`src/rtl/tt_um_jleugeri_tokens_pkg.sv`:
```
// Shared definitions for the token aggregator.
// - Default widths used by the aggregator, its channel and its bus interface.
// - The encoding of cfg_sel (which weight bank a write targets).
// - A signed saturation helper used for both the output clamp and the
//   residual clamp.
package tt_um_jleugeri_tokens_pkg;

    localparam int DEF_N_SOURCES       = 4;
    localparam int DEF_NEW_TOKENS_BITS = 4;
    localparam int DEF_ACC_BITS        = 8;

    // Working width of sat_signed. Callers size-cast their operands in and
    // out of it.
    localparam int SAT_W = 32;

    typedef enum logic {
        SEL_GOOD = 1'b0,
        SEL_BAD  = 1'b1
    } cfg_sel_e;

    // Clamp a signed value into the range of a 'width'-bit two's-complement
    // number: [-2^(width-1), 2^(width-1)-1].
    function automatic logic signed [SAT_W-1:0] sat_signed(
        input logic signed [SAT_W-1:0] value,
        input int                      width
    );
        logic signed [SAT_W-1:0] hi;
        logic signed [SAT_W-1:0] lo;
        hi = (32'sd1 <<< (width - 1)) - 32'sd1;
        lo = -hi - 32'sd1;
        if (value > hi) begin
            return hi;
        end else if (value < lo) begin
            return lo;
        end
        return value;
    endfunction

endpackage

```
`src/rtl/tt_um_jleugeri_token_aggregator_if.sv`:
```
// Bus between the source/config side and the token aggregator.
// Signals:
//   src_token_start[N]  one-cycle start pulse per source
//   src_token_end[N]    one-cycle end pulse per source
//   cfg_we              write strobe for a weight
//   cfg_sel             weight bank: 0 = good, 1 = bad
//   cfg_addr            index of the source whose weight is written
//   cfg_data            signed weight value
//   new_good_tokens     signed good-token delta sent to the core
//   new_bad_tokens      signed bad-token delta sent to the core
//   busy                at least one residual is nonzero
//   overflow            sticky flag: a residual was clamped
// Modports:
//   master  drives the pulses and config, and receives the results
//   slave   the aggregator
interface tt_um_jleugeri_token_aggregator_if #(
    parameter int N_SOURCES       = 4,
    parameter int NEW_TOKENS_BITS = 4
);
    localparam int ADDR_W = $clog2(N_SOURCES);

    logic [N_SOURCES-1:0]              src_token_start;
    logic [N_SOURCES-1:0]              src_token_end;
    logic                              cfg_we;
    logic                              cfg_sel;
    logic [ADDR_W-1:0]                 cfg_addr;
    logic signed [NEW_TOKENS_BITS-1:0] cfg_data;
    logic signed [NEW_TOKENS_BITS-1:0] new_good_tokens;
    logic signed [NEW_TOKENS_BITS-1:0] new_bad_tokens;
    logic                              busy;
    logic                              overflow;

    modport master (
        output src_token_start, src_token_end, cfg_we, cfg_sel, cfg_addr, cfg_data,
        input  new_good_tokens, new_bad_tokens, busy, overflow
    );

    modport slave (
        input  src_token_start, src_token_end, cfg_we, cfg_sel, cfg_addr, cfg_data,
        output new_good_tokens, new_bad_tokens, busy, overflow
    );

endinterface

```
`src/rtl/tt_um_jleugeri_token_channel.sv`:
```
// One token channel (good or bad). The channel holds these parts:
// - N signed weights.
// - The weighted sum of start/end pulses.
// - A residual carry register.
// The channel saturates the output delta and carries the excess into the
// residual. The residual drains over later cycles.
// Ports:
//   clock_fast, reset   clock and synchronous active-high reset
//   src_start/src_end   per-source pulses
//   we/addr/data        weight write for this channel
//   tokens              registered saturated delta
//   busy                registered: residual nonzero
//   overflow            sticky: residual was clamped
module tt_um_jleugeri_token_channel
    import tt_um_jleugeri_tokens_pkg::*;
#(
    parameter int N_SOURCES       = DEF_N_SOURCES,
    parameter int NEW_TOKENS_BITS = DEF_NEW_TOKENS_BITS,
    parameter int ACC_BITS        = DEF_ACC_BITS
) (
    input  logic                              clock_fast,
    input  logic                              reset,
    input  logic [N_SOURCES-1:0]              src_start,
    input  logic [N_SOURCES-1:0]              src_end,
    input  logic                              we,
    input  logic [$clog2(N_SOURCES)-1:0]      addr,
    input  logic signed [NEW_TOKENS_BITS-1:0] data,
    output logic signed [NEW_TOKENS_BITS-1:0] tokens,
    output logic                              busy,
    output logic                              overflow
);
    // Two guard bits above the residual width. They hold residual + N*weight
    // without wrapping.
    localparam int SW = ACC_BITS + 2;

    logic signed [NEW_TOKENS_BITS-1:0] weight_q [N_SOURCES];
    logic signed [NEW_TOKENS_BITS-1:0] weight_d [N_SOURCES];
    logic signed [ACC_BITS-1:0]        residual_q, residual_d;
    logic signed [NEW_TOKENS_BITS-1:0] tokens_q, tokens_d;
    logic                              busy_q, busy_d;
    logic                              overflow_q, overflow_d;

    logic signed [SW-1:0] delta;
    logic signed [SW-1:0] total;
    logic signed [SW-1:0] remainder;

    always_comb begin
        weight_d = weight_q;
        if (we && (int'(addr) < N_SOURCES)) begin
            weight_d[addr] = data;
        end

        // A source with start and end in the same cycle contributes 0. The
        // sum reads weight_q, so a write in this cycle takes effect next cycle.
        delta = '0;
        for (int i = 0; i < N_SOURCES; i++) begin
            if (src_start[i] && !src_end[i]) begin
                delta = delta + SW'(weight_q[i]);
            end else if (src_end[i] && !src_start[i]) begin
                delta = delta - SW'(weight_q[i]);
            end
        end

        total      = SW'(residual_q) + delta;
        tokens_d   = NEW_TOKENS_BITS'(sat_signed(SAT_W'(total), NEW_TOKENS_BITS));
        remainder  = total - SW'(tokens_d);
        residual_d = ACC_BITS'(sat_signed(SAT_W'(remainder), ACC_BITS));
        overflow_d = overflow_q || (SW'(residual_d) != remainder);
        busy_d     = (residual_d != '0);
    end

    always_ff @(posedge clock_fast) begin
        if (reset) begin
            for (int i = 0; i < N_SOURCES; i++) begin
                weight_q[i] <= '0;
            end
            residual_q <= '0;
            tokens_q   <= '0;
            busy_q     <= 1'b0;
            overflow_q <= 1'b0;
        end else begin
            weight_q   <= weight_d;
            residual_q <= residual_d;
            tokens_q   <= tokens_d;
            busy_q     <= busy_d;
            overflow_q <= overflow_d;
        end
    end

    assign tokens   = tokens_q;
    assign busy     = busy_q;
    assign overflow = overflow_q;

endmodule

```
`src/rtl/tt_um_jleugeri_token_aggregator.sv`:
```
// Token aggregator that feeds one event-processor core.
// - Collects start/end pulses from N_SOURCES sources.
// - Weights each pulse with a per-source good weight and a per-source bad
//   weight.
// - Emits registered signed good/bad deltas with one cycle of latency.
// - Carries any excess that does not fit the output range into later cycles.
// Ports:
//   clock_fast, reset   clock and synchronous active-high reset
//   bus (slave)         pulses, weight config, deltas, busy, overflow
module tt_um_jleugeri_token_aggregator
    import tt_um_jleugeri_tokens_pkg::*;
#(
    parameter int N_SOURCES       = DEF_N_SOURCES,
    parameter int NEW_TOKENS_BITS = DEF_NEW_TOKENS_BITS,
    parameter int ACC_BITS        = DEF_ACC_BITS
) (
    input logic                              clock_fast,
    input logic                              reset,
    tt_um_jleugeri_token_aggregator_if.slave bus
);
    logic we_good, we_bad;
    logic busy_good, busy_bad;
    logic overflow_good, overflow_bad;

    assign we_good = bus.cfg_we && (cfg_sel_e'(bus.cfg_sel) == SEL_GOOD);
    assign we_bad  = bus.cfg_we && (cfg_sel_e'(bus.cfg_sel) == SEL_BAD);

    tt_um_jleugeri_token_channel #(
        .N_SOURCES      (N_SOURCES),
        .NEW_TOKENS_BITS(NEW_TOKENS_BITS),
        .ACC_BITS       (ACC_BITS)
    ) u_good (
        .clock_fast(clock_fast),
        .reset     (reset),
        .src_start (bus.src_token_start),
        .src_end   (bus.src_token_end),
        .we        (we_good),
        .addr      (bus.cfg_addr),
        .data      (bus.cfg_data),
        .tokens    (bus.new_good_tokens),
        .busy      (busy_good),
        .overflow  (overflow_good)
    );

    tt_um_jleugeri_token_channel #(
        .N_SOURCES      (N_SOURCES),
        .NEW_TOKENS_BITS(NEW_TOKENS_BITS),
        .ACC_BITS       (ACC_BITS)
    ) u_bad (
        .clock_fast(clock_fast),
        .reset     (reset),
        .src_start (bus.src_token_start),
        .src_end   (bus.src_token_end),
        .we        (we_bad),
        .addr      (bus.cfg_addr),
        .data      (bus.cfg_data),
        .tokens    (bus.new_bad_tokens),
        .busy      (busy_bad),
        .overflow  (overflow_bad)
    );

    assign bus.busy     = busy_good || busy_bad;
    assign bus.overflow = overflow_good || overflow_bad;

endmodule

```
`src/flat_wrapper.sv`:
```
// flat-port wrapper written by rule: the top's interface ports become plain ports
module tt_um_jleugeri_token_aggregator_flat import tt_um_jleugeri_tokens_pkg::*;
#(
    parameter int N_SOURCES       = DEF_N_SOURCES,
    parameter int NEW_TOKENS_BITS = DEF_NEW_TOKENS_BITS,
    parameter int ACC_BITS        = DEF_ACC_BITS
)
  (clock_fast, reset, bus_src_token_start, bus_src_token_end, bus_cfg_we, bus_cfg_sel, bus_cfg_addr, bus_cfg_data, bus_new_good_tokens, bus_new_bad_tokens, bus_busy, bus_overflow);
  tt_um_jleugeri_token_aggregator_if #(.N_SOURCES(N_SOURCES), .NEW_TOKENS_BITS(NEW_TOKENS_BITS)) bus_i ();
  input logic clock_fast;
  input logic reset;
  input wire logic [$bits(bus_i.src_token_start)-1:0] bus_src_token_start;
  input wire logic [$bits(bus_i.src_token_end)-1:0] bus_src_token_end;
  input wire logic [$bits(bus_i.cfg_we)-1:0] bus_cfg_we;
  input wire logic [$bits(bus_i.cfg_sel)-1:0] bus_cfg_sel;
  input wire logic [$bits(bus_i.cfg_addr)-1:0] bus_cfg_addr;
  input wire logic [$bits(bus_i.cfg_data)-1:0] bus_cfg_data;
  output wire logic [$bits(bus_i.new_good_tokens)-1:0] bus_new_good_tokens;
  output wire logic [$bits(bus_i.new_bad_tokens)-1:0] bus_new_bad_tokens;
  output wire logic [$bits(bus_i.busy)-1:0] bus_busy;
  output wire logic [$bits(bus_i.overflow)-1:0] bus_overflow;
  assign bus_i.src_token_start = bus_src_token_start;
  assign bus_i.src_token_end = bus_src_token_end;
  assign bus_i.cfg_we = bus_cfg_we;
  assign bus_i.cfg_sel = bus_cfg_sel;
  assign bus_i.cfg_addr = bus_cfg_addr;
  assign bus_i.cfg_data = bus_cfg_data;
  assign bus_new_good_tokens = bus_i.new_good_tokens;
  assign bus_new_bad_tokens = bus_i.new_bad_tokens;
  assign bus_busy = bus_i.busy;
  assign bus_overflow = bus_i.overflow;
  tt_um_jleugeri_token_aggregator #(.N_SOURCES(N_SOURCES), .NEW_TOKENS_BITS(NEW_TOKENS_BITS), .ACC_BITS(ACC_BITS)) u_core (.clock_fast(clock_fast), .reset(reset), .bus(bus_i));
endmodule
```
`config.mk`:
```
export PLATFORM = asap7
export DESIGN_NAME = tt_um_jleugeri_token_aggregator_flat
export DESIGN_NICKNAME = d
export VERILOG_FILES = /design/src/rtl/tt_um_jleugeri_tokens_pkg.sv /design/src/rtl/tt_um_jleugeri_token_aggregator_if.sv /design/src/rtl/tt_um_jleugeri_token_channel.sv /design/src/rtl/tt_um_jleugeri_token_aggregator.sv /design/src/flat_wrapper.sv
export SDC_FILE = /design/constraint.sdc
export NUM_CORES = 1
export LEC_CHECK = 0
export ABC_AREA = 1
export BUFFER_PORTS_ARGS = -buffer_cell BUFx2_ASAP7_75t_R
export CAP_MARGIN = 10
export CORE_UTILIZATION = 50
export CORNER = BC
export CTS_CLUSTER_DIAMETER = 10
export CTS_CLUSTER_SIZE = 28
export DETAILED_ROUTE_END_ITERATION = 10
export GPL_TIMING_DRIVEN = 0
export PLACE_DENSITY = 0.69
export SYNTH_ARGS = -nofsm -noshare
export SYNTH_HDL_FRONTEND = slang
export SYNTH_SLANG_ARGS = --single-unit
```
`constraint.sdc`:
```
# times in ps, capacitances in fF
create_clock -name clock_fast -period 1030 [get_ports clock_fast]
set_input_delay 206 -clock clock_fast [delete_from_list [all_inputs] [get_ports clock_fast]]
set_output_delay 206 -clock clock_fast [all_outputs]
set_load 10 [all_outputs]
```
**Word-level counts from Yosys, hierarchy flattened**

Cells that the tools add are included.

- Bits in registers: 60
- Input port bits: 18
- Output and inout bits: 10
- Word-level logic and storage cells: 113

- $add $sub $neg: 18
- Order comparisons: 10
- Eq/ne operators: 2
- Mux-type cells: 40
- Bitwise gates (word level): 2
- Reduce and logical (&&, ||, !) cells: 25

Operator list:

| cell | count |
|---|---|
| $mux 10 | 16 |
| $sub 10x4->10 | 8 |
| $add 10x4->10 | 6 |
| $mux 8 | 6 |
| $bwmux 16 | 2 |
| $mux 4 | 7 |
| $add 8x10->10 | 2 |
| $gt 10x4->1 const B | 2 |
| $gt 10x8->1 const B | 2 |
| $lt 10x4->1 const B | 2 |
| $lt 10x8->1 const B | 2 |
| $ne 8x10->1 | 2 |
| $reduce_bool 8->1 | 2 |
| $logic_and 1x1->1 | 11 |
| $sub 1x4->5 const A | 2 |
| $demux 4 s2 | 1 |
| $logic_not 1->1 | 8 |
| $mux 1 | 8 |
| $logic_or 1x1->1 | 4 |
| $ge 3x3->1 const B | 1 |
| $lt 3x1->1 const B | 1 |
| $not 2->3 | 1 |
| $not 1->1 | 1 |

**Logic depth before layout (Yosys ltp)**

Gate-level depths: netlist of the first run.

- Depth in word-level cells: 25
- Mapped depth: 43

**Hierarchy**

Synthesis of the first run repeated with hierarchy kept, for this count alone.

- Cell total of the unflattened synthesis: 814
- Area total of the unflattened synthesis: 91.067 sq um

By module, submodules not included:

| module | times used | cells each | area each (sq um) | sequential area each (sq um) |
|---|---|---|---|---|
| tt_um_jleugeri_token_channel at u_core.u_bad | 1 | 418 | 46.743 | 8.748 |
| tt_um_jleugeri_token_channel at u_core.u_good | 1 | 387 | 43.594 | 8.748 |
| tt_um_jleugeri_token_aggregator | 1 | 9 | 0.729 | 0.000 |

**Worst setup path after synthesis of the first run**

Ideal clock, no wire load.

- Path kind: input to register
- Start: in bus_src_token_start[0]
- End: reg u_core.u_bad.residual_q[4]
- Arrival time: 970.3 ps
- Slack: 47.5 ps
- Stages on the path: 35
- Path buffers: 1
- Cell sequence: XOR2x2 -> NAND2x1 -> NAND2x1 -> FAx1 -> FAx1 -> OR2x2 -> OA21x2 -> AND2x2 -> INVx1 -> FAx1 -> INVx1 -> AO221x1 -> BUFx2 -> INVx1 -> FAx1 -> INVx1 -> FAx1 -> NOR2x1 -> AOI221x1 -> FAx1 -> FAx1 -> FAx1 -> INVx1 -> FAx1 -> FAx1 -> INVx1 -> OR5x1 -> NAND2x1 -> INVx1 -> AO21x1 -> OAI21x1 -> AOI21x1 -> XOR2x2 -> OAI21x1 -> NOR2x1

- Longest elaborated chain between the ends: 23
- Elaborated cells on any way between the ends: 31

Ends and longest elaborated chain:

| element | RTL line | RTL |
|---|---|---|
| from (decl) | flat_wrapper.sv:12 | `input wire logic [$bits(bus_i.src_token_start)-1:0] bus_src_token_start;` |
| $logic_not 1->1 | tt_um_jleugeri_token_channel.sv:59 | `end else if (src_end[i] && !src_start[i]) begin` |
| $logic_and 1x1->1 | tt_um_jleugeri_token_channel.sv:59 |  |
| $mux 10 | tt_um_jleugeri_token_channel.sv:59 |  |
| $mux 10 * | tt_um_jleugeri_token_channel.sv:57 | `if (src_start[i] && !src_end[i]) begin` |
| $sub 10x4->10 | tt_um_jleugeri_token_channel.sv:60 | `delta = delta - SW'(weight_q[i]);` |
| $mux 10 | tt_um_jleugeri_token_channel.sv:59 |  |
| $mux 10 * | tt_um_jleugeri_token_channel.sv:57 |  |
| $sub 10x4->10 | tt_um_jleugeri_token_channel.sv:60 |  |
| [... 7 more ...] | n/a |  |
| $mux 1 | tt_um_jleugeri_tokens_pkg.sv:33 | `end else if (value < lo) begin` |
| $mux 1 | tt_um_jleugeri_tokens_pkg.sv:31 | `if (value > hi) begin` |
| $mux 4 | tt_um_jleugeri_tokens_pkg.sv:36 | `return value;` |
| $sub 10x4->10 * | tt_um_jleugeri_token_channel.sv:66 | `remainder = total - SW'(tokens_d);` |
| $lt 10x8->1 | tt_um_jleugeri_tokens_pkg.sv:33 |  |
| $mux 1 | tt_um_jleugeri_tokens_pkg.sv:33 |  |
| $mux 1 | tt_um_jleugeri_tokens_pkg.sv:31 |  |
| $mux 8 * | tt_um_jleugeri_tokens_pkg.sv:36 |  |
| to (signal assigned) | tt_um_jleugeri_token_channel.sv:83 | `residual_q <= residual_d;` |
| to (decl) | tt_um_jleugeri_token_channel.sv:38 | `logic signed [ACC_BITS-1:0] residual_q, residual_d;` |

Every way passes the cells marked *; elsewhere a longest branch is shown, timed or not.
A chain may end at the register's enable or synchronous reset.

**Worst setup path after layout of the first run**

- Start: in bus_src_token_start[0]
- End: reg u_core.u_bad.residual_q[3]

The elaborated chain is that of the path after synthesis.

==> results of run 1 <==
==> state kept, by name, summed over array words and instances, names as in the netlist <==
signal,flops
u_core.u_bad.overflow,1
u_core.u_good.weight_q,16
u_core.u_good.tokens,4
u_core.u_bad.weight_q,16
u_core.u_bad.busy,1
u_core.u_bad.tokens,4
u_core.u_bad.residual_q,8
u_core.u_good.busy,1
u_core.u_good.overflow,1
u_core.u_good.residual_q,8
==> cell type report <==
| type | instances | area [um^2] | area share |
|---|---|---|---|
| Tap cell | 98 | 2.858 | 0.02965 |
| Inverter | 192 | 8.544 | 0.08864 |
| Clock buffer | 16 | 2.522 | 0.02617 |
| Multi-Input combinational cell | 507 | 61.15 | 0.6344 |
| Sequential cell | 60 | 17.50 | 0.1815 |
| Timing Repair Buffer | 28 | 2.070 | 0.02148 |
| Buffer | 23 | 1.750 | 0.01815 |
==> metal layers <==
| metal | vias up | wire length [um] | track usage |
|---|---|---|---|
| M7 | - | 0 | 0 |
| M3 | 269 | 837 | 0.1940 |
| M4 | 14 | 135 | 0.02743 |
| M1 | 2415 | - | - |
| M6 | 0 | 0 | 0 |
| M2 | 3328 | 555 | 0.1899 |
| M5 | 0 | 14 | 0.01258 |
==> synthesized netlist by cell type (all sizes together) (5+ instances only) <==
cell    number
AOI22        8
AO22         5
DFFHQN      60
NAND3        8
OA211       33
XOR2        21
OA21        15
INV        192
AOI21       52
AO21        27
AND2        19
BUF         23
OR5          5
OAI21       51
XNOR2       16
NAND2       88
NOR2        62
FA          57
AND3        22
==> critical path: cells and delay by family <==
kind | cells | cell delay [ps]
fa+ha+maj | 10 | 304
xor+xnor | 2 | 69
simple gates | 5 | 101
compound gates | 11 | 211
buf+inv | 8 | 129
==> where the power goes <==
| part | total [mW] | internal (mW) | leakage, nW | switching (mW) |
|---|---|---|---|---|
| sequential | 0.142 | 0.131 | 9.69 | 0.0107 |
| clock | 0.0998 | 0.0643 | 2.23 | 0.0356 |
| combinational | 0.642 | 0.276 | 50.3 | 0.365 |
| total | 0.884 | 0.472 | 62.2 | 0.412 |
==> stage by stage <==
stage               total power, mW  hold WS [ps]  worst slack, ps  std cells
floorplan                    0.7284         44.91            47.52        782
global placement             0.7774         47.03           -25.53        906
detailed placement           0.7841         48.42           -40.08        906
CTS                          0.8835         48.81            10.50        922
global route                 0.9171         51.20            2.893        924
finish                       0.8838         48.16            34.87        924
==> kinds of logic (layout without fill, tap and decap cells) <==
family	count (synthesis)	count (layout)	synth area share
buffers and inverters	215	259	0.1157
AND/OR/NAND/NOR	210	210	0.2264
flip-flops	60	60	0.1967
AO/OA/AOI/OAI	202	202	0.2620
XOR/XNOR	37	37	0.06689
adder cells (fa/ha/maj)	58	58	0.1323
==> how the worst max path moves through the flow <==
stage                                start                         end  slack [ps]  cells after the start
global route        bus_src_token_start[0]  u_core.u_bad.residual_q[3]           3                     35
global placement    bus_src_token_start[0]  u_core.u_bad.residual_q[4]         -26                     35
finish              bus_src_token_start[0]  u_core.u_bad.residual_q[3]          35                     36
detailed placement  bus_src_token_start[0]  u_core.u_bad.residual_q[4]         -40                     35
floorplan           bus_src_token_start[0]  u_core.u_bad.residual_q[4]          48                     35
CTS                 bus_src_token_start[0]  u_core.u_bad.residual_q[6]          10                     35
==> results.json, run 1 <==
{
  "outcome": "finished clean",
  "power_density_mw_per_mm2": 9169,
  "fin_area_um2": 96.39,
  "crit_fanout": 7,
  "critPathLaunchType": "input pin",
  "cts_buffer_depth": 2,
  "core-area_um2": 175.7,
  "holdBufCountCts": 0,
  "critPathSlowestCell": "FAx1",
  "final_common_cell": "INVx1",
  "vias": 6026,
  "slew-limit-headroom": 0.6097,
  "fin_skew_ps": 2.398,
  "syn_inst": 782,
  "yosys_warnings": 1,
  "rows": 49,
  "max_stage_delay_ps": 48,
  "hpwl_um": 1316,
  "yosysTopAreaCellShare": 0.1967,
  "die_area_um2": 235.2,
  "cts_buffers": 9,
  "synth_area_leader_cell": "DFFHQNx1",
  "hold_path_class": "reg2reg",
  "fin_setup_tns_ps": 0,
  "clock-root-buffer": "BUFx4",
  "htreeDepth": 3,
  "async_reset_ff_frac": 0,
  "hold_start": "u_core.u_good.overflow",
  "hold_end": "u_core.u_good.overflow",
  "setup_viol": 0,
  "fin_crit_ps": 995.1,
  "clk_pin_slew_worst_paths_ps": 16,
  "diodes": 0,
  "wl_per_cell_um": 1.670,
  "ant_nets": 0,
  "ff2ff_setup_slack_ps": 173,
  "whs_path_depth": 3,
  "crit_top_cell": "FAx1",
  "layout_common_cells": "182 x INVx1, 81 x NAND2x1, 60 x DFFHQNx1, 57 x FAx1, 54 x NOR2x1",
  "cts_tree": "done",
  "reg2reg_to": "u_core.u_bad.residual_q[3]",
  "syn_area_um2": 88.94,
  "initial_core_util": 0.5061,
  "critPathRequiredTime_ps": 1065,
  "grt_pass1_wl_um": 2668,
  "path_class": "in2reg",
  "grt_remaining_overflow": 0,
  "die_h_um": 15.34,
  "synth_nets": 857,
  "io_buffers": 26,
  "grt_max_degree": 11,
  "reg2reg_from": "u_core.u_bad.weight_q[12]",
  "ctsResizeCount": 0,
  "first_global_vias": 5867,
  "drc_errors": 0,
  "synthTopCellsByArea": "DFFHQNx1 20%, FAx1 13%, INVx1 9.0%, NAND2x1 8.0%, AOI21x1 6.8%",
  "yosysSeqAreaShare": 0.1967,
  "die_w_um": 15.34,
  "ys_ff_latch": 60,
  "dpl_cell_area_um2": 93.69,
  "post-route-period-util": 0.9661,
  "wl_um": 1543,
  "rsz0062_at_grt": "no",
  "grt_util_all_layers": 0.08800,
  "yosysUniqueCellTypes": 33,
  "cp.arrival_ps": 1030,
  "peakVddDrop_mv": 3.337,
  "cp-end-kind": "flop",
  "hold_violations": 0,
  "layout.nets": 896,
  "area_growth_pct": 8.377,
  "clock_latency_ps": 47,
  "n_fill_cell": 916,
  "r2r_cells": 35,
  "drt_iter0_drc": 160,
  "io_pins": 28,
  "max_freq_mhz": 1005,
  "drive_gt1_frac": 0.2409,
  "post-route-util": 0.5484,
  "finalWeightedCongestion": 0.6034,
  "p_leak_nw": 62.22,
  "vias_per_cell": 6.522,
  "synthFlopType": "DFFHQNx1",
  "maxCapViolCount": 0,
  "post-cts-setup-buffers": 0,
  "first_pass_iters": 4,
  "worstMarginPinSlew_ps": 124.9,
  "cts.sinks": 60,
  "drv_slew": 0,
  "syn_avg_cell_area_um2": 0.1137
}
Note: power is estimated with default switching activity, not from simulation.
==> inputs of run 2 (changes only) <==
==> constraint.sdc (replaced) <==
# times in ps, capacitances in fF
create_clock -name clock_fast -period 1210 [get_ports clock_fast]
set_input_delay 242 -clock clock_fast [delete_from_list [all_inputs] [get_ports clock_fast]]
set_output_delay 242 -clock clock_fast [all_outputs]
set_load 10 [all_outputs]
==> run 2 against run 1 <==
Compared with the run above:
- critical path depth unchanged
- via count down 0.23%
- worst setup slack improved by 120 ps
- clock power decreased by 15%
- utilization fell by 0.10 points
- clock-buffer cell count unchanged
- routed wire length shrank 0.19%
- sequential share of layout area about the same
- register-to-register slack better by 150 ps
- non-clock buffer count is 2 lower
- critical endpoint unchanged
- largest cell class unchanged
- largest power group unchanged
==> results.json, run 2 (synthesis results as in run 1) <==
{
  "hold_violations": 0,
  "drive_gt1_frac": 0.2391,
  "rows": 49,
  "area_growth_pct": 8.180,
  "cts_buffer_depth": 2,
  "hold_path_class": "reg2reg",
  "grt_remaining_overflow": 0,
  "cts.sinks": 60,
  "die_area_um2": 235.2,
  "drt_iter0_drc": 140,
  "wl_per_cell_um": 1.670,
  "fin_skew_ps": 2.629,
  "p_leak_nw": 62.08,
  "final_common_cell": "INVx1",
  "cp-end-kind": "flop",
  "layout.nets": 894,
  "hpwl_um": 1316,
  "first_global_vias": 5867,
  "cp.arrival_ps": 1090,
  "diodes": 0,
  "post-cts-setup-buffers": 0,
  "die_h_um": 15.34,
  "core-area_um2": 175.7,
  "path_class": "in2reg",
  "fin_setup_tns_ps": 0,
  "io_buffers": 26,
  "cts_buffers": 9,
  "p_total_mw": 0.7491,
  "power_density_mw_per_mm2": 7786,
  "ctsResizeCount": 0,
  "reg.largest.list": "u_core.u_bad.weight_q: 16 flops, u_core.u_good.weight_q: 16 flops",
  "final_cells": 922,
  "finalWeightedCongestion": 0.6034,
  "drc_errors": 0,
  "grt_pass1_wl_um": 2668,
  "grt_util_all_layers": 0.08800,
  "rsz0062_at_grt": "no",
  "r2r_cells": 35,
  "whs_path_depth": 3,
  "critPathRequiredTime_ps": 1245,
  "worstMarginPinSlew_ps": 124.1,
  "fin_crit_ps": 1055,
  "ant_nets": 0,
  "crit_top_cell": "FAx1",
  "htreeDepth": 3,
  "critPathSlowestCell": "FAx1",
  "peakVddDrop_mv": 2.825,
  "outcome": "finished clean",
  "layout_common_cells": "182 x INVx1, 81 x NAND2x1, 60 x DFFHQNx1, 57 x FAx1, 54 x NOR2x1",
  "crit_fanout": 7,
  "io_pins": 28,
  "max_freq_mhz": 948.1,
  "wl_um": 1540,
  "drv_slew": 0,
  "vias_per_cell": 6.521,
  "post-route-period-util": 0.8717,
  "holdBufCountCts": 0,
  "clock_latency_ps": 48,
  "grt_max_degree": 11,
  "critPathLaunchType": "input pin",
  "slew-limit-headroom": 0.6123,
  "cts_tree": "done",
  "maxCapViolCount": 0,
  "setup_viol": 0,
  "max_stage_delay_ps": 66,
  "first_pass_iters": 4,
  "dp.cells": 906,
  "clk_pin_slew_worst_paths_ps": 16,
  "initial_core_util": 0.5061,
  "die_w_um": 15.34,
  "clock-root-buffer": "BUFx4",
  "vias": 6012
}
run 2: power by group:
group / leakage [nW] / switching, mW / internal (mW)
clock: 2.23 / 0.0302 / 0.0547
sequential: 9.69 / 0.00911 / 0.112
combinational: 50.2 / 0.310 / 0.233
run 2: per-stage QoR:
stage	area [um^2]	util	setup slack, ps	hold slack, ps
finish	96.21	0.5475	155.3	48.15
global route	96.21	0.5475	118.5	51.20
CTS	96.21	0.5475	154.5	48.81
detailed placement	93.69	0.5331	103.9	48.42
global placement	93.69	0.5331	118.5	47.03
floorplan	88.94	-	191.5	44.91
run 2: final cells by class:
| cell class | count | area, um^2 |
|---|---|---|
| sequential | 60 | 17.50 |
| clock buffer | 16 | 2.522 |
| inverter | 192 | 8.544 |
| multi-input combinational | 507 | 61.15 |
| timing repair buffer | 26 | 1.895 |
| tap | 98 | 2.858 |
| fill | 916 | 79.53 |
| buffer | 23 | 1.750 |
run 2: worst paths after layout:
| check | from | to | slack, ps |
|---|---|---|---|
| max reg2reg | u_core.u_bad.weight_q[12] | u_core.u_bad.residual_q[3] | 328 |
| min reg2reg | u_core.u_good.overflow | u_core.u_good.overflow | 48 |
| max | bus_src_token_start[0] | u_core.u_bad.residual_q[3] | 155 |
| min | u_core.u_good.overflow | u_core.u_good.overflow | 48 |
run 2: worst max-delay path, delay by kind of cell:
family / cells / cell delay (ps)
adders and majority gates: 10 / 327
buffers and inverters: 9 / 140
AOI/OAI and AO/OA: 11 / 213
and+or+nand+nor: 4 / 88
xor gates and xnor gates: 2 / 69
run 2: metal layers:
layer  vias to the layer above  global-route usage  wire [um]
M1                        2411                   -          -
M2                        3335              0.1899        554
M3                         252              0.1940        837
M4                          14             0.02743        131
M5                           0             0.01258         16
M6                           0                   0          0
M7                           -                   0          0
==> inputs of run 3 (changes only) <==
--- a/config.mk
+++ b/config.mk
@@ -15,6 +15,7 @@
 export DETAILED_ROUTE_END_ITERATION = 10
 export GPL_TIMING_DRIVEN = 0
 export PLACE_DENSITY = 0.69
+export RECOVER_POWER = 100
 export SYNTH_ARGS = -nofsm -noshare
 export SYNTH_HDL_FRONTEND = slang
 export SYNTH_SLANG_ARGS = --single-unit
==> run 3 against run 2 <==
Compared with the run above:
- critical path type unchanged
- cell count did not move
- highest routed layer unchanged
- register-to-register slack barely moved
- critical path depth did not move
- clock-buffer cell count did not move
==> results.json, run 3 (synthesis results as in run 1) <==
{
  "outcome": "finished clean",
  "critPathRequiredTime_ps": 1245,
  "multi_input_area_um2": 61.09,
  "area_growth_pct": 8.115,
  "critPathSlowestCell": "FAx1",
  "grt_max_degree": 11,
  "vias": 6018,
  "post-route-period-util": 0.8717,
  "power_density_mw_per_mm2": 7763,
  "wl_um": 1541,
  "cts_buffer_depth": 2,
  "ff_latch_area_um2": 17.50,
  "setup_viol": 0,
  "first_pass_iters": 4,
  "finalWeightedCongestion": 0.6034,
  "hpwl_um": 1316,
  "setup_ws_ps": 155.3,
  "cts_tree": "done",
  "post-route-util": 0.5471,
  "ant_nets": 0,
  "crit_top_cell": "FAx1",
  "wl_per_cell_um": 1.671,
  "p_clk_frac": 0.114,
  "fin_skew_ps": 2.629,
  "vias_per_cell": 6.527,
  "grt_remaining_overflow": 0,
  "drive_gt1_frac": 0.2379,
  "htreeDepth": 3,
  "layout.nets": 894,
  "pre_cts_slack_ps": 103.9,
  "max_freq_mhz": 948.1,
  "fin_setup_tns_ps": 0,
  "p_leak_nw": 62.01,
  "reg.largest.list": "u_core.u_bad.weight_q: 16 flops, u_core.u_good.weight_q: 16 flops",
  "fin_crit_ps": 1055,
  "holdBufCountCts": 0,
  "clock-root-buffer": "BUFx4",
  "die_h_um": 15.34,
  "rsz0062_at_grt": "no",
  "max_stage_delay_ps": 66,
  "post-cts-setup-buffers": 0,
  "crit_fanout": 7,
  "pwr-share-comb": 0.724,
  "drv_slew": 0,
  "switchingPower_mw": 0.3475,
  "rows": 49,
  "die_area_um2": 235.2,
  "first_global_vias": 5867,
  "cp.arrival_ps": 1090,
  "critPathLaunchType": "input pin",
  "switching_share": 0.4655,
  "grt_util_all_layers": 0.08800,
  "cts_buffers": 9,
  "diodes": 0,
  "hold_path_class": "reg2reg",
  "cts.sinks": 60,
  "clock_latency_ps": 48,
  "hold_violations": 0,
  "core-area_um2": 175.7,
  "n_fill_cell": 916,
  "die_w_um": 15.34,
  "io_buffers": 26,
  "io_pins": 28,
  "p_total_mw": 0.7465,
  "ctsResizeCount": 0,
  "maxCapViolCount": 0,
  "grt_pass1_wl_um": 2668,
  "peakVddDrop_mv": 2.720,
  "drt_iter0_drc": 142,
  "cellInternalPower_mw": 0.3989,
  "initial_core_util": 0.5061,
  "cp-end-kind": "flop",
  "layout_common_cells": "182 x INVx1, 82 x NAND2x1, 60 x DFFHQNx1, 57 x FAx1, 54 x NOR2x1",
  "clk_pin_slew_worst_paths_ps": 16,
  "slew-limit-headroom": 0.6123,
  "path_class": "in2reg",
  "power.share.sequential": 0.162,
  "final_common_cell": "INVx1",
  "worstMarginPinSlew_ps": 124.1,
  "drc_errors": 0
}
-- run 3: path summary, 6_finish.rpt --
check / cells after the start / from / slack (ps) / to
setup / recovery: 36 / bus_src_token_start[0] / 155 / u_core.u_bad.residual_q[3]
hold / removal: 3 / u_core.u_good.overflow / 48 / u_core.u_good.overflow
setup reg to reg: 35 / u_core.u_bad.weight_q[12] / 328 / u_core.u_bad.residual_q[3]
hold reg to reg: 3 / u_core.u_good.overflow / 48 / u_core.u_good.overflow
-- run 3: through the flow --
stage                     instances  hold slack [ps]  area, um^2
after detailed placement        906            48.42       93.69
after floorplan                 782            44.91       88.94
after CTS                       922            48.81       96.21
after global routing            922            51.20       96.16
after global placement          906            47.03       93.69
final                           922            48.15       96.16
-- run 3: per-layer routing --
layer / track usage / wire [um] / up-vias
M7: 0 / 0 / -
M6: 0 / 0 / 0
M5: 0.01258 / 14 / 0
M4: 0.02743 / 131 / 13
M3: 0.1940 / 839 / 253
M2: 0.1899 / 555 / 3341
M1: - / - / 2411
-- run 3: worst max-delay path, delay by kind of cell --
| family | cells | cell delay (ps) |
|---|---|---|
| buffers and inverters | 9 | 140 |
| AO/OA/AOI/OAI | 11 | 213 |
| XOR/XNOR | 2 | 69 |
| AND/OR/NAND/NOR | 4 | 88 |
| adder cells (fa/ha/maj) | 10 | 327 |
-- run 3: cell type report --
type,count,share of cell area
Multi-Input combinational cell,507,0.6353
Clock buffer,16,0.02623
Inverter,192,0.08886
Tap cell,98,0.02972
Buffer,23,0.01820
Sequential cell,60,0.1820
Timing Repair Buffer,26,0.01971
-- run 3: power groups by stage --
stage                     clock [mW]  sequential [mW]  combinational [mW]
after global placement             0            0.124               0.538
after floorplan                    0            0.123               0.497
after detailed placement           0            0.124               0.544
final                         0.0849            0.121               0.541
after global routing          0.0880            0.122               0.566
after CTS                     0.0856            0.121               0.545
